File: config.mk
export PLATFORM = asap7
export DESIGN_NAME = rr_resource_scheduler
export DESIGN_NICKNAME = d
export VERILOG_FILES = /design/src/rtl/rr_sched_pkg.sv /design/src/rtl/rr_sched_pick.sv /design/src/rtl/rr_resource_scheduler.sv
export SDC_FILE = /design/constraint.sdc
export NUM_CORES = 1
export LEC_CHECK = 0
export CORE_AREA = 1 1 11.6 11.8
export CORNER = BC
export CTS_CLUSTER_SIZE = 40
export DETAILED_ROUTE_END_ITERATION = 12
export DIE_AREA = 0 0 12.6 12.8
export DONT_BUFFER_PORTS = 1
export PLACE_DENSITY = 0.51
export SYNTH_ARGS = -nofsm -noshare
export SYNTH_HDL_FRONTEND = slang
export SYNTH_HIERARCHICAL = 1
export SYNTH_MINIMUM_KEEP_SIZE = 0
export SYNTH_SLANG_ARGS = --single-unit
File: constraint.sdc
# times in ps, capacitances in fF
create_clock -name i_clk -period 380 [get_ports i_clk]
set_input_delay 38 -clock i_clk [delete_from_list [all_inputs] [get_ports i_clk]]
set_output_delay 38 -clock i_clk [all_outputs]
set_load 0.5 [all_outputs]
File: src/rtl/rr_sched_pkg.sv
// Shared types and helpers for the round-robin resource scheduler.
package rr_sched_pkg;

   typedef enum logic {
      IDLE = 1'b0,
      OWN  = 1'b1
   } sched_state_t;

   // Advances the round-robin pointer past the given index, wrapping at n-1.
   function automatic int unsigned ptr_inc(input int unsigned p, input int unsigned n);
      return (p >= n - 1) ? 0 : p + 1;
   endfunction

endpackage

File: src/rtl/rr_sched_pick.sv
// Combinational round-robin picker: first set bit of req at or above ptr, wrapping.
module rr_sched_pick #(
   parameter int N = 8,
   localparam int M = $clog2(N)
) (
   input  logic [N-1:0] req,
   input  logic [M-1:0] ptr,
   output logic [N-1:0] onehot,
   output logic [M-1:0] idx,
   output logic         any
);

   logic [2*N-1:0] dbl_r;
   logic [2*N-1:0] dbl_l;
   logic [N-1:0]   rot;
   logic [N-1:0]   iso;

   // Rotate so ptr sits at bit 0, keep the lowest set bit, then rotate back.
   assign dbl_r  = {req, req} >> ptr;
   assign rot    = dbl_r[N-1:0];
   assign iso    = rot & (~rot + {{(N-1){1'b0}}, 1'b1});
   assign dbl_l  = {iso, iso} << ptr;
   assign onehot = dbl_l[2*N-1:N];
   assign any    = |req;

   always_comb begin
      idx = '0;
      for (int i = 0; i < N; i++) begin
         if (onehot[i]) idx = M'(i);
      end
   end

endmodule

File: src/rtl/rr_resource_scheduler.sv
// Round-robin owner scheduler for one shared multi-cycle resource, with a
// per-grant ownership quantum and forced release on mask.
module rr_resource_scheduler
   import rr_sched_pkg::*;
#(
   parameter int N  = 8,
   parameter int QW = 8,
   localparam int M = $clog2(N)
) (
   input  logic          i_clk,
   input  logic          i_rstn,
   input  logic [N-1:0]  i_req,
   input  logic [N-1:0]  i_mask,
   input  logic [QW-1:0] i_quantum,
   output logic [N-1:0]  o_gnt,
   output logic [M-1:0]  o_owner,
   output logic          o_busy,
   output logic          o_timeout
);

   sched_state_t  state_q, state_d;
   logic [M-1:0]  ptr_q, ptr_d;
   logic [QW-1:0] cnt_q, cnt_d;
   logic [N-1:0]  gnt_q, gnt_d;
   logic [M-1:0]  owner_q, owner_d;
   logic          busy_q, busy_d;
   logic          timeout_q, timeout_d;

   logic [N-1:0]  ereq;
   logic [N-1:0]  pick_onehot;
   logic [M-1:0]  pick_idx;
   logic          pick_any;
   logic          release_now;

   assign ereq = i_req & ~i_mask;

   rr_sched_pick #(.N(N)) u_pick (
      .req    (ereq),
      .ptr    (ptr_q),
      .onehot (pick_onehot),
      .idx    (pick_idx),
      .any    (pick_any)
   );

   always_comb begin
      state_d     = state_q;
      ptr_d       = ptr_q;
      cnt_d       = cnt_q;
      gnt_d       = gnt_q;
      owner_d     = owner_q;
      busy_d      = busy_q;
      timeout_d   = 1'b0;
      release_now = 1'b0;

      case (state_q)
         IDLE: begin
            if (pick_any) begin
               gnt_d   = pick_onehot;
               owner_d = pick_idx;
               cnt_d   = i_quantum;
               busy_d  = 1'b1;
               state_d = OWN;
            end
         end
         OWN: begin
            // A dropped or masked owner wins over quantum expiry: no timeout then.
            if (!ereq[owner_q]) begin
               release_now = 1'b1;
            end else if (cnt_q == QW'(1)) begin
               release_now = 1'b1;
               timeout_d   = 1'b1;
            end else if (cnt_q != '0) begin
               cnt_d = cnt_q - QW'(1);
            end
         end
         default: begin
            state_d = IDLE;
         end
      endcase

      if (release_now) begin
         gnt_d   = '0;
         busy_d  = 1'b0;
         state_d = IDLE;
         ptr_d   = M'(ptr_inc(int'(owner_q), N));
      end
   end

   always_ff @(posedge i_clk or negedge i_rstn) begin
      if (!i_rstn) begin
         state_q   <= IDLE;
         ptr_q     <= '0;
         cnt_q     <= '0;
         gnt_q     <= '0;
         owner_q   <= '0;
         busy_q    <= 1'b0;
         timeout_q <= 1'b0;
      end else begin
         state_q   <= state_d;
         ptr_q     <= ptr_d;
         cnt_q     <= cnt_d;
         gnt_q     <= gnt_d;
         owner_q   <= owner_d;
         busy_q    <= busy_d;
         timeout_q <= timeout_d;
      end
   end

   assign o_gnt     = gnt_q;
   assign o_owner   = owner_q;
   assign o_busy    = busy_q;
   assign o_timeout = timeout_q;

endmodule

File: asap7_excerpts/config.mk
# Some lines of asap7/config.mk
# The design's config.mk overrides what is set with ?=.
export DONT_USE_CELLS          = *x1p*_ASAP7* *xp*_ASAP7*
export DONT_USE_CELLS          += SDF* ICG*
export IO_PLACER_H             ?= M4
export IO_PLACER_V             ?= M5
export MIN_ROUTING_LAYER       ?= M2
export MIN_CLK_ROUTING_LAYER   ?= M4
export MAX_ROUTING_LAYER       ?= M7
File: asap7_excerpts/tech.lef
# Some lines of asap7/lef/asap7_tech_1x_201209.lef
LAYER M1
  TYPE ROUTING ;
  DIRECTION VERTICAL ;
  PITCH 0.036 ;
  WIDTH 0.018 ;
END M1
LAYER M2
  TYPE ROUTING ;
  DIRECTION HORIZONTAL ;
  WIDTH 0.018 ;
  PITCH 0.045 0.036 ;
END M2
LAYER M3
  TYPE ROUTING ;
  DIRECTION VERTICAL ;
  PITCH 0.036 ;
  WIDTH 0.018 ;
END M3
LAYER M4
  TYPE ROUTING ;
  DIRECTION HORIZONTAL ;
  PITCH 0.048 ;
  WIDTH 0.024 ;
END M4
LAYER M5
  TYPE ROUTING ;
  DIRECTION VERTICAL ;
  PITCH 0.048 ;
  WIDTH 0.024 ;
END M5
LAYER M6
  TYPE ROUTING ;
  DIRECTION HORIZONTAL ;
  PITCH 0.064 ;
  WIDTH 0.032 ;
END M6
LAYER M7
  TYPE ROUTING ;
  DIRECTION VERTICAL ;
  PITCH 0.064 ;
  WIDTH 0.032 ;
  TYPE ROUTING ;
  DIRECTION VERTICAL ;
END M7
# Some lines of asap7/lef/asap7sc7p5t_28_R_1x_220121a.lef
SITE asap7sc7p5t
  CLASS CORE ;
  SIZE 0.054 BY 0.270 ;
END asap7sc7p5t
File: asap7_excerpts/setRC.tcl
# Some lines of asap7/setRC.tcl
# kohm/um and fF/um, for estimates until the routed wires are extracted.
set_layer_rc -layer M2 -resistance 4.62311E-02 -capacitance 1.84542E-01
set_layer_rc -layer M3 -resistance 3.63251E-02 -capacitance 1.53955E-01
set_layer_rc -layer M4 -resistance 2.03083E-02 -capacitance 1.89434E-01
set_layer_rc -layer M5 -resistance 1.93005E-02 -capacitance 1.71593E-01
set_layer_rc -layer M6 -resistance 1.18619E-02 -capacitance 1.76146E-01
set_layer_rc -layer M7 -resistance 1.25311E-02 -capacitance 1.47030E-01
set_wire_rc -signal -resistance 3.23151E-02 -capacitance 1.73323E-01
set_wire_rc -clock -resistance 5.13971E-02 -capacitance 1.44549E-01
File: asap7_excerpts/cells.lib
/* Excerpt of the cell library that the flow read, with its values unchanged. It holds, for a
   selection of cell families, the type with the most instances after synthesis of run 1. Some cells
   of the worst setup path after layout of run 1 are included. Some of that path's arcs have their
   delay table, with only the index points near the path's slews and loads. Units and nominal
   conditions, the same in each file, are given once. Everything else is left out. */
/* asap7/lib/NLDM/asap7sc7p5t_AO_RVT_FF_nldm_211120.lib.gz */
library (asap7sc7p5t_AO_RVT_FF_nldm_211120) {
  delay_model : table_lookup;
  capacitive_load_unit (1,ff);
  leakage_power_unit : "1pW";
  time_unit : "1ps";
  voltage_unit : "1V";
  nom_temperature : 0;
  nom_voltage : 0.77;
  operating_conditions (PVT_0P77V_0C) {
    process : 1;
    temperature : 0;
    voltage : 0.77;
  }
  lu_table_template (delay_template_7x7_x1) {
    variable_1 : input_net_transition;
    variable_2 : total_output_net_capacitance;
  }
  cell (AO21x2_ASAP7_75t_R) {
    area : 0.10206;
    pin (Y) {
      direction : output;
      function : "(A1 * A2) + (B)";
      timing () {
        related_pin : "A2";
        timing_sense : positive_unate;
        timing_type : combinational;
        cell_fall (delay_template_7x7_x1) {
          index_1 ("5, 10, 20, 40");
          index_2 ("1.44, 2.88");
          values ( \
            "16.7343, 19.2061", \
            "18.0613, 20.5338", \
            "21.1075, 23.5467", \
            "25.8621, 28.4088" \
          );
        }
      }
    }
    pin (A1) {
      direction : input;
      capacitance : 0.619635;
      rise_capacitance : 0.619635;
      fall_capacitance : 0.612907;
    }
    pin (A2) {
      direction : input;
      capacitance : 0.635558;
      rise_capacitance : 0.635482;
      fall_capacitance : 0.635558;
    }
    pin (B) {
      direction : input;
      capacitance : 0.635811;
      rise_capacitance : 0.628616;
      fall_capacitance : 0.635811;
    }
  }
}
/* asap7/lib/NLDM/asap7sc7p5t_INVBUF_RVT_FF_nldm_220122.lib.gz */
library (asap7sc7p5t_INVBUF_RVT_FF_nldm_211120) {
  lu_table_template (delay_template_7x7_x1) {
    variable_1 : input_net_transition;
    variable_2 : total_output_net_capacitance;
  }
  cell (INVx1_ASAP7_75t_R) {
    area : 0.04374;
    leakage_power () {
      value : 32.6162;
    }
    pin (Y) {
      direction : output;
      function : "!A";
      timing () {
        related_pin : "A";
        timing_sense : negative_unate;
        timing_type : combinational;
        cell_rise (delay_template_7x7_x1) {
          index_1 ("5, 10, 20");
          index_2 ("2.88, 5.76, 11.52, 23.04");
          values ( \
            "10.9386, 18.4988, 33.611, 63.8098", \
            "12.5882, 20.1878, 35.2695, 65.3812", \
            "16.0743, 23.6779, 38.7117, 68.7532" \
          );
        }
      }
    }
    pin (A) {
      direction : input;
      capacitance : 0.683716;
      rise_capacitance : 0.683678;
      fall_capacitance : 0.683716;
    }
  }
}
/* asap7/lib/NLDM/asap7sc7p5t_OA_RVT_FF_nldm_211120.lib.gz */
library (asap7sc7p5t_OA_RVT_FF_nldm_211120) {
  cell (OA211x2_ASAP7_75t_R) {
    area : 0.11664;
    leakage_power () {
      value : 109.87;
    }
    pin (Y) {
      direction : output;
      function : "(A1 * B * C) + (A2 * B * C)";
    }
    pin (A1) {
      direction : input;
      capacitance : 0.541166;
      rise_capacitance : 0.536639;
      fall_capacitance : 0.541166;
    }
    pin (A2) {
      direction : input;
      capacitance : 0.570419;
      rise_capacitance : 0.570067;
      fall_capacitance : 0.570419;
    }
    pin (B) {
      direction : input;
      capacitance : 0.437017;
      rise_capacitance : 0.437017;
      fall_capacitance : 0.430291;
    }
    pin (C) {
      direction : input;
      capacitance : 0.447261;
      rise_capacitance : 0.447261;
      fall_capacitance : 0.439142;
    }
  }
}
/* asap7/lib/NLDM/asap7sc7p5t_SIMPLE_RVT_FF_nldm_211120.lib.gz */
library (asap7sc7p5t_SIMPLE_RVT_FF_nldm_250407) {
  lu_table_template (delay_template_7x7) {
    variable_1 : input_net_transition;
    variable_2 : total_output_net_capacitance;
  }
  cell (AND2x2_ASAP7_75t_R) {
    area : 0.08748;
    cell_leakage_power : 91.3895;
    leakage_power () {
      value : 91.3895;
    }
    pin (Y) {
      direction : output;
      function : "(A * B)";
    }
    pin (A) {
      direction : input;
      capacitance : 0.565527;
      rise_capacitance : 0.565527;
      fall_capacitance : 0.554236;
    }
    pin (B) {
      direction : input;
      capacitance : 0.577011;
      rise_capacitance : 0.576139;
      fall_capacitance : 0.577011;
    }
  }
  cell (NAND2x1_ASAP7_75t_R) {
    area : 0.08748;
    cell_leakage_power : 73.0228;
    leakage_power () {
      value : 73.0228;
    }
    pin (Y) {
      direction : output;
      function : "(!A) + (!B)";
    }
    pin (A) {
      direction : input;
      capacitance : 1.07898;
      rise_capacitance : 1.07898;
      fall_capacitance : 1.04531;
    }
    pin (B) {
      direction : input;
      capacitance : 1.08055;
      rise_capacitance : 1.07894;
      fall_capacitance : 1.08055;
    }
  }
  cell (OR3x1_ASAP7_75t_R) {
    area : 0.08748;
    pin (Y) {
      direction : output;
      function : "(A) + (B) + (C)";
      timing () {
        related_pin : "C";
        timing_sense : positive_unate;
        timing_type : combinational;
        cell_fall (delay_template_7x7) {
          index_1 ("10, 20");
          index_2 ("1.44, 2.88");
          values ( \
            "23.1986, 27.4568", \
            "24.8895, 29.1497" \
          );
        }
      }
    }
    pin (A) {
      direction : input;
      capacitance : 0.653695;
      rise_capacitance : 0.653695;
      fall_capacitance : 0.652467;
    }
    pin (B) {
      direction : input;
      capacitance : 0.613187;
      rise_capacitance : 0.60146;
      fall_capacitance : 0.613187;
    }
    pin (C) {
      direction : input;
      capacitance : 0.646268;
      rise_capacitance : 0.633163;
      fall_capacitance : 0.646268;
    }
  }
}
/* asap7/lib/NLDM/asap7sc7p5t_SEQ_RVT_FF_nldm_220123.lib */
library (asap7sc7p5t_SEQ_RVT_FF_nldm_220123) {
  lu_table_template (delay_template_7x7) {
    variable_1 : input_net_transition;
    variable_2 : total_output_net_capacitance;
  }
  cell (DFFASRHQNx1_ASAP7_75t_R) {
    area : 0.37908;
    leakage_power () {
      value : 190.671;
    }
    pin (QN) {
      direction : output;
      function : "IQN";
      timing () {
        related_pin : "CLK";
        timing_sense : non_unate;
        timing_type : rising_edge;
        cell_fall (delay_template_7x7) {
          index_1 ("10, 20, 40");
          index_2 ("0.72, 1.44");
          values ( \
            "38.0546, 41.9779", \
            "40.8568, 44.7739", \
            "45.0069, 48.9207" \
          );
        }
      }
    }
    pin (CLK) {
      direction : input;
      capacitance : 0.503152;
      rise_capacitance : 0.503152;
      fall_capacitance : 0.502958;
    }
    pin (D) {
      direction : input;
      capacitance : 0.623429;
      rise_capacitance : 0.623429;
      fall_capacitance : 0.620511;
    }
    pin (RESETN) {
      direction : input;
      capacitance : 0.802909;
      rise_capacitance : 0.802909;
      fall_capacitance : 0.800303;
    }
    pin (SETN) {
      direction : input;
      capacitance : 1.16446;
      rise_capacitance : 1.16211;
      fall_capacitance : 1.16446;
    }
    ff (IQN,IQNN) {
      clear : "!SETN";
      clocked_on : "CLK";
      next_state : "!D";
      preset : "!RESETN";
    }
  }
}
* Cells and area after synthesis of run 1, for the excerpt's cell types
** Cells by type
- INVx1 :: number 40, area of all instances 1.750 um^2
- OA211x2 :: number 31, area of all instances 3.616 um^2
- NAND2x1 :: number 26, area of all instances 2.274 um^2
- DFFASRHQNx1 :: number 25, area of all instances 9.477 um^2
- AND2x2 :: number 22, area of all instances 1.925 um^2
- OR3x1 :: number 15, area of all instances 1.312 um^2
- AO21x2 :: number 5, area of all instances 0.510 um^2
- other types (39) :: number 154, area of all instances 17.175 um^2
- total :: number 318, area of all instances 38.039 um^2

* Cell delays on the worst setup path of the routed design of run 1
Extracted parasitics: loads include the wires, and delays are computed at the effective capacitance, not at the whole load.
** Start of the path
- Kind :: register to register
- Launch clock arrival :: 39.9 ps
** Arcs
- DFFASRHQNx1 :: arc CLK->QN, transitions rise->fall, wire delay to the input 0.0 ps, input transition 36.2 ps, fanout 1, output load 0.79 fF, arc delay 44.5 ps, arrival at the output 84.4 ps
- INVx1 :: arc A->Y, transitions fall->rise, wire delay to the input 0.1 ps, input transition 14.5 ps, fanout 14, output load 10.84 fF, arc delay 34.3 ps, arrival at the output 118.7 ps
- INVx1 :: arc A->Y, transitions rise->fall, wire delay to the input 1.4 ps, input transition 69.7 ps, fanout 10, output load 7.27 fF, arc delay 37.6 ps, arrival at the output 157.7 ps
- OA211x2 :: arc B->Y, transitions fall->fall, wire delay to the input 0.5 ps, input transition 51.4 ps, fanout 3, output load 2.71 fF, arc delay 43.0 ps, arrival at the output 201.2 ps
- OR3x1 :: arc C->Y, transitions fall->fall, wire delay to the input 0.2 ps, input transition 15.0 ps, fanout 4, output load 2.82 fF, arc delay 28.0 ps, arrival at the output 229.4 ps
- OA211x2 :: arc B->Y, transitions fall->fall, wire delay to the input 0.1 ps, input transition 19.5 ps, fanout 5, output load 3.48 fF, arc delay 33.8 ps, arrival at the output 263.2 ps
- AND5x1 :: arc E->Y, transitions fall->fall, wire delay to the input 0.4 ps, input transition 16.7 ps, fanout 2, output load 1.41 fF, arc delay 22.8 ps, arrival at the output 286.4 ps
- AO21x1 :: arc A2->Y, transitions fall->fall, wire delay to the input 0.1 ps, input transition 10.2 ps, fanout 3, output load 2.25 fF, arc delay 19.1 ps, arrival at the output 305.7 ps
- AO21x2 :: arc A2->Y, transitions fall->fall, wire delay to the input 0.2 ps, input transition 15.4 ps, fanout 2, output load 1.33 fF, arc delay 19.5 ps, arrival at the output 325.4 ps
- OR4x1 :: arc D->Y, transitions fall->fall, wire delay to the input 0.1 ps, input transition 8.0 ps, fanout 1, output load 0.79 fF, arc delay 26.2 ps, arrival at the output 351.7 ps
- AND3x1 :: arc C->Y, transitions fall->fall, wire delay to the input 0.1 ps, input transition 10.1 ps, fanout 1, output load 0.71 fF, arc delay 13.1 ps, arrival at the output 364.8 ps
- AO21x1 :: arc B->Y, transitions fall->fall, wire delay to the input 0.1 ps, input transition 8.2 ps, fanout 1, output load 0.80 fF, arc delay 15.9 ps, arrival at the output 380.8 ps
** At the end point
- Arrival time :: 380.9 ps
- Data required time :: 414.9 ps
- Setup slack :: 33.9 ps

==> flow_summary_export.csv, run 1 <==
group,metric,value,unit
placed_design,post-dp-hpwl,639.1,µm
clocking,cts.sink_count,25,
synth,synth_cells,318,
critical_path,max_stage_delay,45,ps
critical_path,arrival,381,ps
synth,ys_warn_count,33,
synth,synth_top_area_cell,"DFFASRHQNx1",
pwr,p_leak,0.02173,µW
synth,syn_area,38.04,µm²
floorplan,dieArea,161.3,µm²
floorplan,start_util,0.3431,
final_layout,fin_cells,410,
clocking,htreeDepth,1,
global_routing,grt_pass1_wl,1288,µm
critical_path,path_buf_inv,2,
clocking,clk_path_buf_depth,2,
flow_run,drv_cap,0,
floorplan,num_io_pins,39,
clocking,clk_latency,40,ps
critical_path,crit_required,415,ps
synth,ys_seq_area_frac,0.2491,
pwr,power_density,27260,nW/µm²
critical_path,endpoint_kind,"flop",
synth,avgSynthCellArea,0.1196,µm²
routing,wirelength,821,µm
synth,synth-compound-area-share,0.3189,
timing,rsz0062_at_grt,"false",
routing,drt_iter0_markers,77,
routing,drc,0,
critical_path,cp_slowest_cell,"DFFASRHQNx1",
placed_design,dp_cells,404,
floorplan,num_rows,39,
synth,synth_comb_area_leader,"compound AO/OA/AOI/OAI gates",
synth,yosys.area_share.simple,0.2852,
routing,vias,2894,
timing,fin_crit,346.1,ps
timing,min_period_over_period,0.9107,
final_layout,nFillCells,593,
timing,hold_viol_final,0,
pwr,ir_drop,0.006778,V
global_routing,grt_pass1_vias,2555,
placed_design,port_buffers,0,
timing,drv_slew,0,
status,outcome,"finished clean",
timing,slew_headroom,0.5424,
critical_path,cp_max_fo,14,
synth,synth_fa_ha_area_frac,0,
routing,via_per_inst,7.059,
global_routing,grt_overflow_total,0,
synth,synth_cell_type_count,46,
final_layout,area_growth,5.213,%
clocking,cts_tree,"built",
final_layout,drive_above_1_share,0.3524,
synth,ys.flop_type,"DFFASRHQNx1",
clocking,cts_root_buf,"BUFx2",
synth,yosys-top-cells-area,"DFFASRHQNx1 25%, OA211x2 9.5%, OA21x2 6.2%",
routing,wire_per_inst,2.002,µm
final_layout,antenna_cells,0,
timing,skew,5.813,ps
floorplan,die_x,12.60,µm
synth,synthArstFlopShare,1.000,
worst_hold_path,hold_path_class,"primary input to async pin",
critical_path,crit_chain,"INVx1, INVx1, OA211x2, OR3x1, OA211x2, AND5x1, AO21x1, AO21x2, OR4x1, AND3x1, AO21x1",
critical_path,reg2reg_slack,34,ps
placed_design,place_congestion,0.5540,
synth,ys_seq_elements,25,
critical_path,critPathTopFamily,"compound AO/OA/AOI/OAI gates",
clocking,clk_pin_slew,36,ps
global_routing,grt_max_degree,36,
routing,drtAntennaViolNets,0,
synth,synth_xor_area_frac,0.03373,
timing,final-setup-viol-count,0,
floorplan,die_h,12.80,µm
timing,fmax,2890,MHz
global_routing,grt_usage,0.06133,
final_layout,nNetsFinal,359,
routing,firstDrtPassIters,4,
timing,max_slew.worst_pin.slew,146.4,ps
critical_path,crit_type,"flop to flop",
timing,setup_tns,0,ps
clocking,numCtsBuffers,3,
floorplan,coreArea,110.9,µm²
critical_path,worst_setup_path_start_kind,"flop",
synth,synth_top_area_frac,0.2491,
-- Yosys cell counts, types with 5 or more instances --
cell type / n
INVx1: 40
OA211x2: 31
NAND2x1: 26
DFFASRHQNx1: 25
OA21x2: 23
AND2x2: 22
AO21x1: 17
OR3x1: 15
AND3x1: 12
NOR2x1: 11
AND4x1: 9
AOI21x1: 9
BUFx2: 9
BUFx6f: 7
OR4x1: 7
XNOR2x2: 6
AO21x2: 5
-- cells by family (layout without fill, tap and decap cells) --
logic type | after synthesis | after routing
simple gates | 116 | 116
compound gates | 104 | 104
buf+inv | 64 | 54
flops | 25 | 25
xor+xnor | 8 | 8
other cells | 1 | 25
-- routing by layer --
metal / routed length [µm] / vias up / GRT usage
M1: - / 1124 / -
M2: 358 / 1599 / 0.1547
M3: 369 / 157 / 0.1142
M4: 72 / 14 / 0.01555
M5: 20 / 0 / 0.01529
M6: 0 / 0 / 0
M7: 0 / - / 0
-- what timing repair did --
action | CTS | global route
resized for setup | 0 | 0
endpoints found under the hold margin | 26 | 0
setup buffers | 0 | 0
hold buffers | 2 | 0
endpoints found under the setup margin | 0 | 0
-- flip-flops by register name (all words and copies together) (netlist names) --
signal	cells
o_busy	1
ptr_q	3
state_q	1
cnt_q	8
o_gnt	8
o_owner	3
o_timeout	1
-- area by class of cell --
class                           count  area (µm²)  area share
Tie cell                           25       1.094     0.02732
Multi-Input combinational cell    228       24.26      0.6062
Clock buffer                        3      0.2187    0.005464
Sequential cell                    25       9.477      0.2368
Tap cell                           78       2.274     0.05683
Clock inverter                      1     0.08748    0.002186
Inverter                           44       2.056     0.05137
Timing Repair Buffer                6      0.5540     0.01384
-- placed cells by master, fill, tap and decap left out, drive strengths merged, types with 10 or more instances in the layout --
cell	instances
INV	45
OA211	31
NAND2	27
DFFASRHQN	25
TIEHI	25
OA21	23
AND2	22
AO21	22
OR3	16
AND3	13
NOR2	13
AND4	10
-- worst reg2reg max path, stage delays in order, from the launching register on --
cell and delay (ps):
DFFASRHQNx1 45, INVx1 34, INVx1 39, OA211x2 43, OR3x1 28, OA211x2 34
AND5x1 23, AO21x1 19, AO21x2 20, OR4x1 26, AND3x1 13, AO21x1 16
-- through the flow --
stage                     utilization  hold slack (ps)  setup WS [ps]  instance area [µm²]  total power (µW)
after floorplan                     -            21.10          100.8                39.09              1019
after global placement         0.3569            21.82          46.23                39.57              1050
after detailed placement       0.3569            21.89          43.83                39.57              1049
after global routing           0.3609            3.836          20.76                40.02              1140
final                          0.3609            5.947          33.94                40.02              1091
after CTS                      0.3609            5.071          36.32                40.02              1097
-- report_power, final --
part / internal [µW] / switching, µW / total [µW] / leakage (µW)
combinational: 418 / 393 / 811 / 0.0187
sequential: 167 / 67.3 / 234 / 0.00287
clock: 12.7 / 33.2 / 45.9 / 0.000196
total: 597 / 494 / 1090 / 0.0217
-- worst paths after layout --
| path | endpoint | cells past startpoint | from |
|---|---|---|---|
| worst min register to register | o_busy$_DFFE_PN0P_ | 1 | o_busy$_DFFE_PN0P_ |
| worst max-delay path | o_owner[2]$_DFFE_PN0P_ | 11 | ptr_q[2]$_DFFE_PN0P_ |
| worst max register to register | o_owner[2]$_DFFE_PN0P_ | 11 | ptr_q[2]$_DFFE_PN0P_ |
| min in group i_clk | cnt_q[7]$_DFFE_PN0P_ | 3 | i_quantum[7] |
| max in group asynchronous | cnt_q[2]$_DFFE_PN0P_ | 1 | i_rstn |
| worst min-delay path | cnt_q[4]$_DFFE_PN0P_ | 1 | i_rstn |
Note: power is estimated with default switching activity, not from simulation.
==> run 2: changes to the inputs <==
--- a/config.mk
+++ b/config.mk
@@ -5,13 +5,13 @@
 export SDC_FILE = /design/constraint.sdc
 export NUM_CORES = 1
 export LEC_CHECK = 0
+export BUFFER_PORTS_ARGS = -buffer_cell BUFx2_ASAP7_75t_R
 export CORE_AREA = 1 1 11.6 11.8
 export CORNER = BC
 export CTS_CLUSTER_SIZE = 40
 export DETAILED_ROUTE_END_ITERATION = 12
 export DIE_AREA = 0 0 12.6 12.8
-export DONT_BUFFER_PORTS = 1
-export PLACE_DENSITY = 0.51
+export PLACE_DENSITY = 0.54
 export SYNTH_ARGS = -nofsm -noshare
 export SYNTH_HDL_FRONTEND = slang
 export SYNTH_HIERARCHICAL = 1
==> constraint.sdc (replaced) <==
# times in ps, capacitances in fF
create_clock -name i_clk -period 410 [get_ports i_clk]
set_input_delay 41 -clock i_clk [delete_from_list [all_inputs] [get_ports i_clk]]
set_output_delay 41 -clock i_clk [all_outputs]
set_load 0.5 [all_outputs]
==> run 2 against run 1 <==
Compared with the run above:
- utilization up 2.3 points
- setup slack improved by 45 ps
- wire length grew 0.24%
- critical path depth stayed put
- register-to-register slack improved by 45 ps
- total power shrank 5.3%
- die area unchanged
- via count rose by 3.7%
- clock power shrank 8.7%
- largest power group unchanged
==> flow_summary_export.csv, run 2 (synthesis results as in run 1) <==
group,metric,value,unit
status,outcome,"finished clean",
timing,max_slew.worst_pin.slew,138.6,ps
clocking,cts.sink_count,25,
timing,rsz0062_at_grt,"false",
clocking,clk_pin_slew,33,ps
floorplan,die_h,12.80,µm
global_routing,grt_pass1_wl,1314,µm
routing,vias,3000,
critical_path,ff2ff_path_depth,11,
timing,holdWs,10.48,ps
pwr,power_density,24280,nW/µm²
placed_design,dp_cells,441,
clocking,cts_root_buf,"BUFx2",
floorplan,coreArea,110.9,µm²
critical_path,endpoint_kind,"flop",
floorplan,num_rows,39,
final_layout,final_common_cell,"BUFx2",
timing,final-setup-viol-count,0,
global_routing,grt_usage,0.06011,
placed_design,post-dp-hpwl,641.9,µm
routing,drtAntennaViolNets,0,
critical_path,crit_type,"flop to flop",
final_layout,drive_above_1_share,0.4142,
clocking,clk_path_buf_depth,2,
clocking,ctsResizeCount,0,
floorplan,start_util,0.3431,
clocking,postCtsHoldBufs,0,
clocking,clk_latency,37,ps
critical_path,worst_setup_path_start_kind,"flop",
final_layout,fin_cells,445,
pwr,p_leak,0.02324,µW
pwr,ir_drop,0.005383,V
floorplan,die_x,12.60,µm
routing,drc,0,
worst_hold_path,hold_path_class,"primary input to async pin",
routing,wire_per_inst,1.849,µm
final_layout,nNetsFinal,394,
placed_design,port_buffers,38,
critical_path,crit_required,448,ps
timing,min_period_over_period,0.8078,
timing,fin_crit,331.2,ps
timing,setup_tns,0,ps
final_layout,final_cell_mix,"42 x BUFx2, 40 x INVx1, 31 x OA211x2",
global_routing,grt_max_degree,26,
timing,slew_headroom,0.5668,
pwr,finalPower,1033,µW
routing,firstDrtPassIters,4,
critical_path,cp_max_fo,24,
timing,fmax,3019,MHz
timing,hold_viol_final,0,
clocking,postCtsSetupBuffers,0,
clocking,cts_tree,"built",
clocking,htreeDepth,1,
routing,drt_iter0_markers,102,
global_routing,grt_pass1_vias,2758,
placed_design,place_congestion,0.5458,
floorplan,num_io_pins,39,
routing,wirelength,823,µm
floorplan,dieArea,161.3,µm²
global_routing,grt_overflow_total,0,
routing,via_per_inst,6.742,
flow_run,drv_cap,0,
timing,drv_slew,0,
final_layout,area_growth,11.84,%
final_layout,antenna_cells,0,
critical_path,arrival,370,ps
timing,skew,3.561,ps
clocking,numCtsBuffers,3,
==> run 2: layer usage <==
layer | vias up | global-route usage | wire (µm)
M1 | 1194 | - | -
M2 | 1636 | 0.1526 | 365
M3 | 160 | 0.1159 | 379
M4 | 10 | 0.01555 | 68
M5 | 0 | 0.008155 | 9
M6 | 0 | 0 | 0
M7 | - | 0 | 0
==> run 2: layout make-up <==
class	count	area [µm²]
multi-input combinational	228	24.26
tap	78	2.274
inverter	44	2.056
sequential	25	9.477
tie	25	1.094
fill	602	68.34
timing repair buffer	41	3.091
clock buffer	4	0.2916
==> run 2: report_power, final <==
group | switching (µW) | leakage (µW) | internal (µW)
Combinational | 371 | 0.0202 | 404
Clock | 28.8 | 0.000174 | 13.2
Sequential | 61.4 | 0.00287 | 155
==> run 2: worst max-delay path, stage by stage (launching register included) <==
cell,delay (ps)
DFFASRHQNx1,44
INVx1,43
BUFx6f,35
OA211x2,29
OR3x1,27
OA211x2,35
AND5x1,23
AO21x1,19
AO21x2,19
OR4x1,26
AND3x1,13
AO21x1,16
==> run 2: path summary, 6_finish.rpt <==
check | from | endpoint | slack, ps
max | ptr_q[1]$_DFFE_PN0P_ | o_owner[2]$_DFFE_PN0P_ | 79
min | i_rstn | cnt_q[3]$_DFFE_PN0P_ | 10
max reg2reg | ptr_q[1]$_DFFE_PN0P_ | o_owner[2]$_DFFE_PN0P_ | 79
min reg2reg | o_busy$_DFFE_PN0P_ | o_busy$_DFFE_PN0P_ | 44
max in group asynchronous | i_rstn | cnt_q[0]$_DFFE_PN0P_ | 377
min in group i_clk | i_quantum[6] | cnt_q[6]$_DFFE_PN0P_ | 19
==> run 2: per-stage QoR <==
| step | area (µm²) | utilization | worst slack, ps |
|---|---|---|---|
| detailed placement | 42.25 | 0.3811 | 78.94 |
| CTS | 42.54 | 0.3837 | 78.81 |
| floorplan | 39.09 | - | 130.0 |
| global placement | 42.25 | 0.3811 | 83.72 |
| global route | 42.54 | 0.3837 | 70.86 |
| finish | 42.54 | 0.3837 | 78.80 |
==> run 3: changes to the inputs <==
==> constraint.sdc (replaced) <==
# times in ps, capacitances in fF
create_clock -name i_clk -period 345 [get_ports i_clk]
set_input_delay 34.5 -clock i_clk [delete_from_list [all_inputs] [get_ports i_clk]]
set_output_delay 34.5 -clock i_clk [all_outputs]
set_load 0.5 [all_outputs]
==> run 3 against run 2 <==
Compared with the run above:
- final area grew 0.45%
- total power grew 19%
- clock power grew 18%
- critical endpoint unchanged
==> flow_summary_export.csv, run 3 (synthesis results as in run 1) <==
group,metric,value,unit
status,outcome,"finished clean",
worst_hold_path,hold_path_class,"primary input to async pin",
routing,drc,0,
clocking,postCtsSetupBuffers,0,
pwr,internal-power,679.3,µW
final_layout,final_cell_mix,"41 x BUFx2, 40 x INVx1, 31 x OA211x2",
pwr,p_sw_frac,0.4469,
routing,firstDrtPassIters,3,
timing,hold_viol_final,0,
clocking,postCtsHoldBufs,0,
placed_design,place_congestion,0.5535,
timing,drv_slew,0,
floorplan,coreArea,110.9,µm²
final_layout,nFillCells,616,
final_layout,multiInputGateArea,24.26,µm²
final_layout,final_common_cell,"BUFx2",
critical_path,crit_required,380,ps
timing,skew,5.657,ps
timing,setup_tns,0,ps
critical_path,endpoint_kind,"flop",
global_routing,grt_pass1_vias,2662,
final_layout,seq_area,9.477,µm²
clocking,cts_tree,"built",
routing,drt-m2-wl,364,µm
final_layout,nNetsFinal,396,
clocking,clk_latency,39,ps
routing,drt_iter0_markers,86,
routing,drtAntennaViolNets,0,
timing,final-setup-viol-count,0,
floorplan,dieArea,161.3,µm²
clocking,htreeDepth,1,
pwr,power_density,28740,nW/µm²
timing,fmax,3204,MHz
timing,slew_headroom,0.5949,
clocking,numCtsBuffers,3,
placed_design,port_buffers,38,
final_layout,design_area,42.73,µm²
placed_design,post-dp-hpwl,627.8,µm
critical_path,crit_type,"flop to flop",
critical_path,arrival,347,ps
floorplan,start_util,0.3431,
final_layout,area_growth,12.34,%
final_layout,drive_above_1_share,0.4173,
final_layout,antenna_cells,0,
global_routing,grt_max_degree,43,
timing,fin_crit,312.1,ps
clocking,clk_pin_slew,35,ps
routing,wirelength,799,µm
timing,rsz0062_at_grt,"false",
routing,wire_per_inst,1.787,µm
routing,via_per_inst,6.689,
global_routing,grt_pass1_wl,1292,µm
flow_run,drv_cap,0,
critical_path,cp_max_fo,42,
floorplan,die_x,12.60,µm
floorplan,num_io_pins,39,
global_routing,grt_overflow_total,0,
global_routing,grt_usage,0.05959,
clocking,ctsResizeCount,0,
clocking,cts.sink_count,25,
routing,wl_m3,366,µm
routing,m4_length,56,µm
clocking,clk_path_buf_depth,2,
pwr,seq_power_share,0.199,
routing,vias,2990,
floorplan,die_h,12.80,µm
pwr,combPwrFrac,0.761,
clocking,cts_root_buf,"BUFx2",
timing,max_slew.worst_pin.slew,129.6,ps
pwr,p_sw,548.9,µW
timing,min_period_over_period,0.9046,
floorplan,num_rows,39,
critical_path,worst_setup_path_start_kind,"flop",
pwr,ir_drop,0.007514,V
placed_design,place_ws,40.91,ps
pwr,p_leak,0.02340,µW
placed_design,placed_cell_area,42.43,µm²
pwr,pwr-share-clk,0.040,
timing,holdWs,1.481,ps
timing,setup_slack,32.93,ps
==> run 3: cell types whose count changed in the layout (fill, tap and decap cells not counted) <==
cell / change
BUFx2: -1
BUFx3: +2
INVx4: +1
==> run 3: critical path: stages, from the launching register on <==
cell         delay (ps)
DFFASRHQNx1          44
INVx1                10
BUFx6f               26
NAND2x1              14
OA211x2              32
OR3x1                28
OA211x2              34
AND5x1               23
AO21x1               19
AO21x2               19
OR4x1                26
AND3x1               13
AO21x1               15
==> run 3: power groups by stage <==
stage                     Clock (µW)  Combinational [µW]  Sequential (µW)
final                           49.6                 934              244
after global placement             0                 936              248
after CTS                       51.1                 938              245
after global routing            54.5                 981              250
after floorplan                    0                 896              227
after detailed placement           0                 937              249
==> run 3: cell type report <==
cell class              instances  area share
clock inverters                 1    0.002047
tie cells                      25     0.02559
flip-flops and latches         25      0.2218
inverters                      44     0.04811
repair buffers                 43     0.07642
multi-input cells             228      0.5677
well taps                      78     0.05322
clock buffers                   3    0.005118
==> run 3: worst paths after layout <==
check,cells after the start,slack (ps),to,startpoint
worst max-delay path,12,33,o_owner[2]$_DFFE_PN0P_,ptr_q[1]$_DFFE_PN0P_
worst min-delay path,1,1,cnt_q[3]$_DFFE_PN0P_,i_rstn
worst max register to register,12,33,o_owner[2]$_DFFE_PN0P_,ptr_q[1]$_DFFE_PN0P_
worst min register to register,1,44,o_busy$_DFFE_PN0P_,o_busy$_DFFE_PN0P_
max in group asynchronous,1,322,ptr_q[2]$_DFFE_PN0P_,i_rstn
min in group i_clk,3,10,cnt_q[6]$_DFFE_PN0P_,i_quantum[6]
==> run 3: stage by stage <==
stage | total power [µW] | util | instances
final | 1228 | 0.3854 | 447
after global routing | 1285 | 0.3854 | 447
after CTS | 1235 | 0.3854 | 447
after detailed placement | 1186 | 0.3826 | 443
after global placement | 1184 | 0.3826 | 443
after floorplan | 1122 | - | 342
==> run 3: layer usage <==
layer,global-route usage,share of wire
M7,0,0
M6,0,0
M5,0.01070,0.015
M4,0.01385,0.070
M3,0.1099,0.46
M2,0.1562,0.46
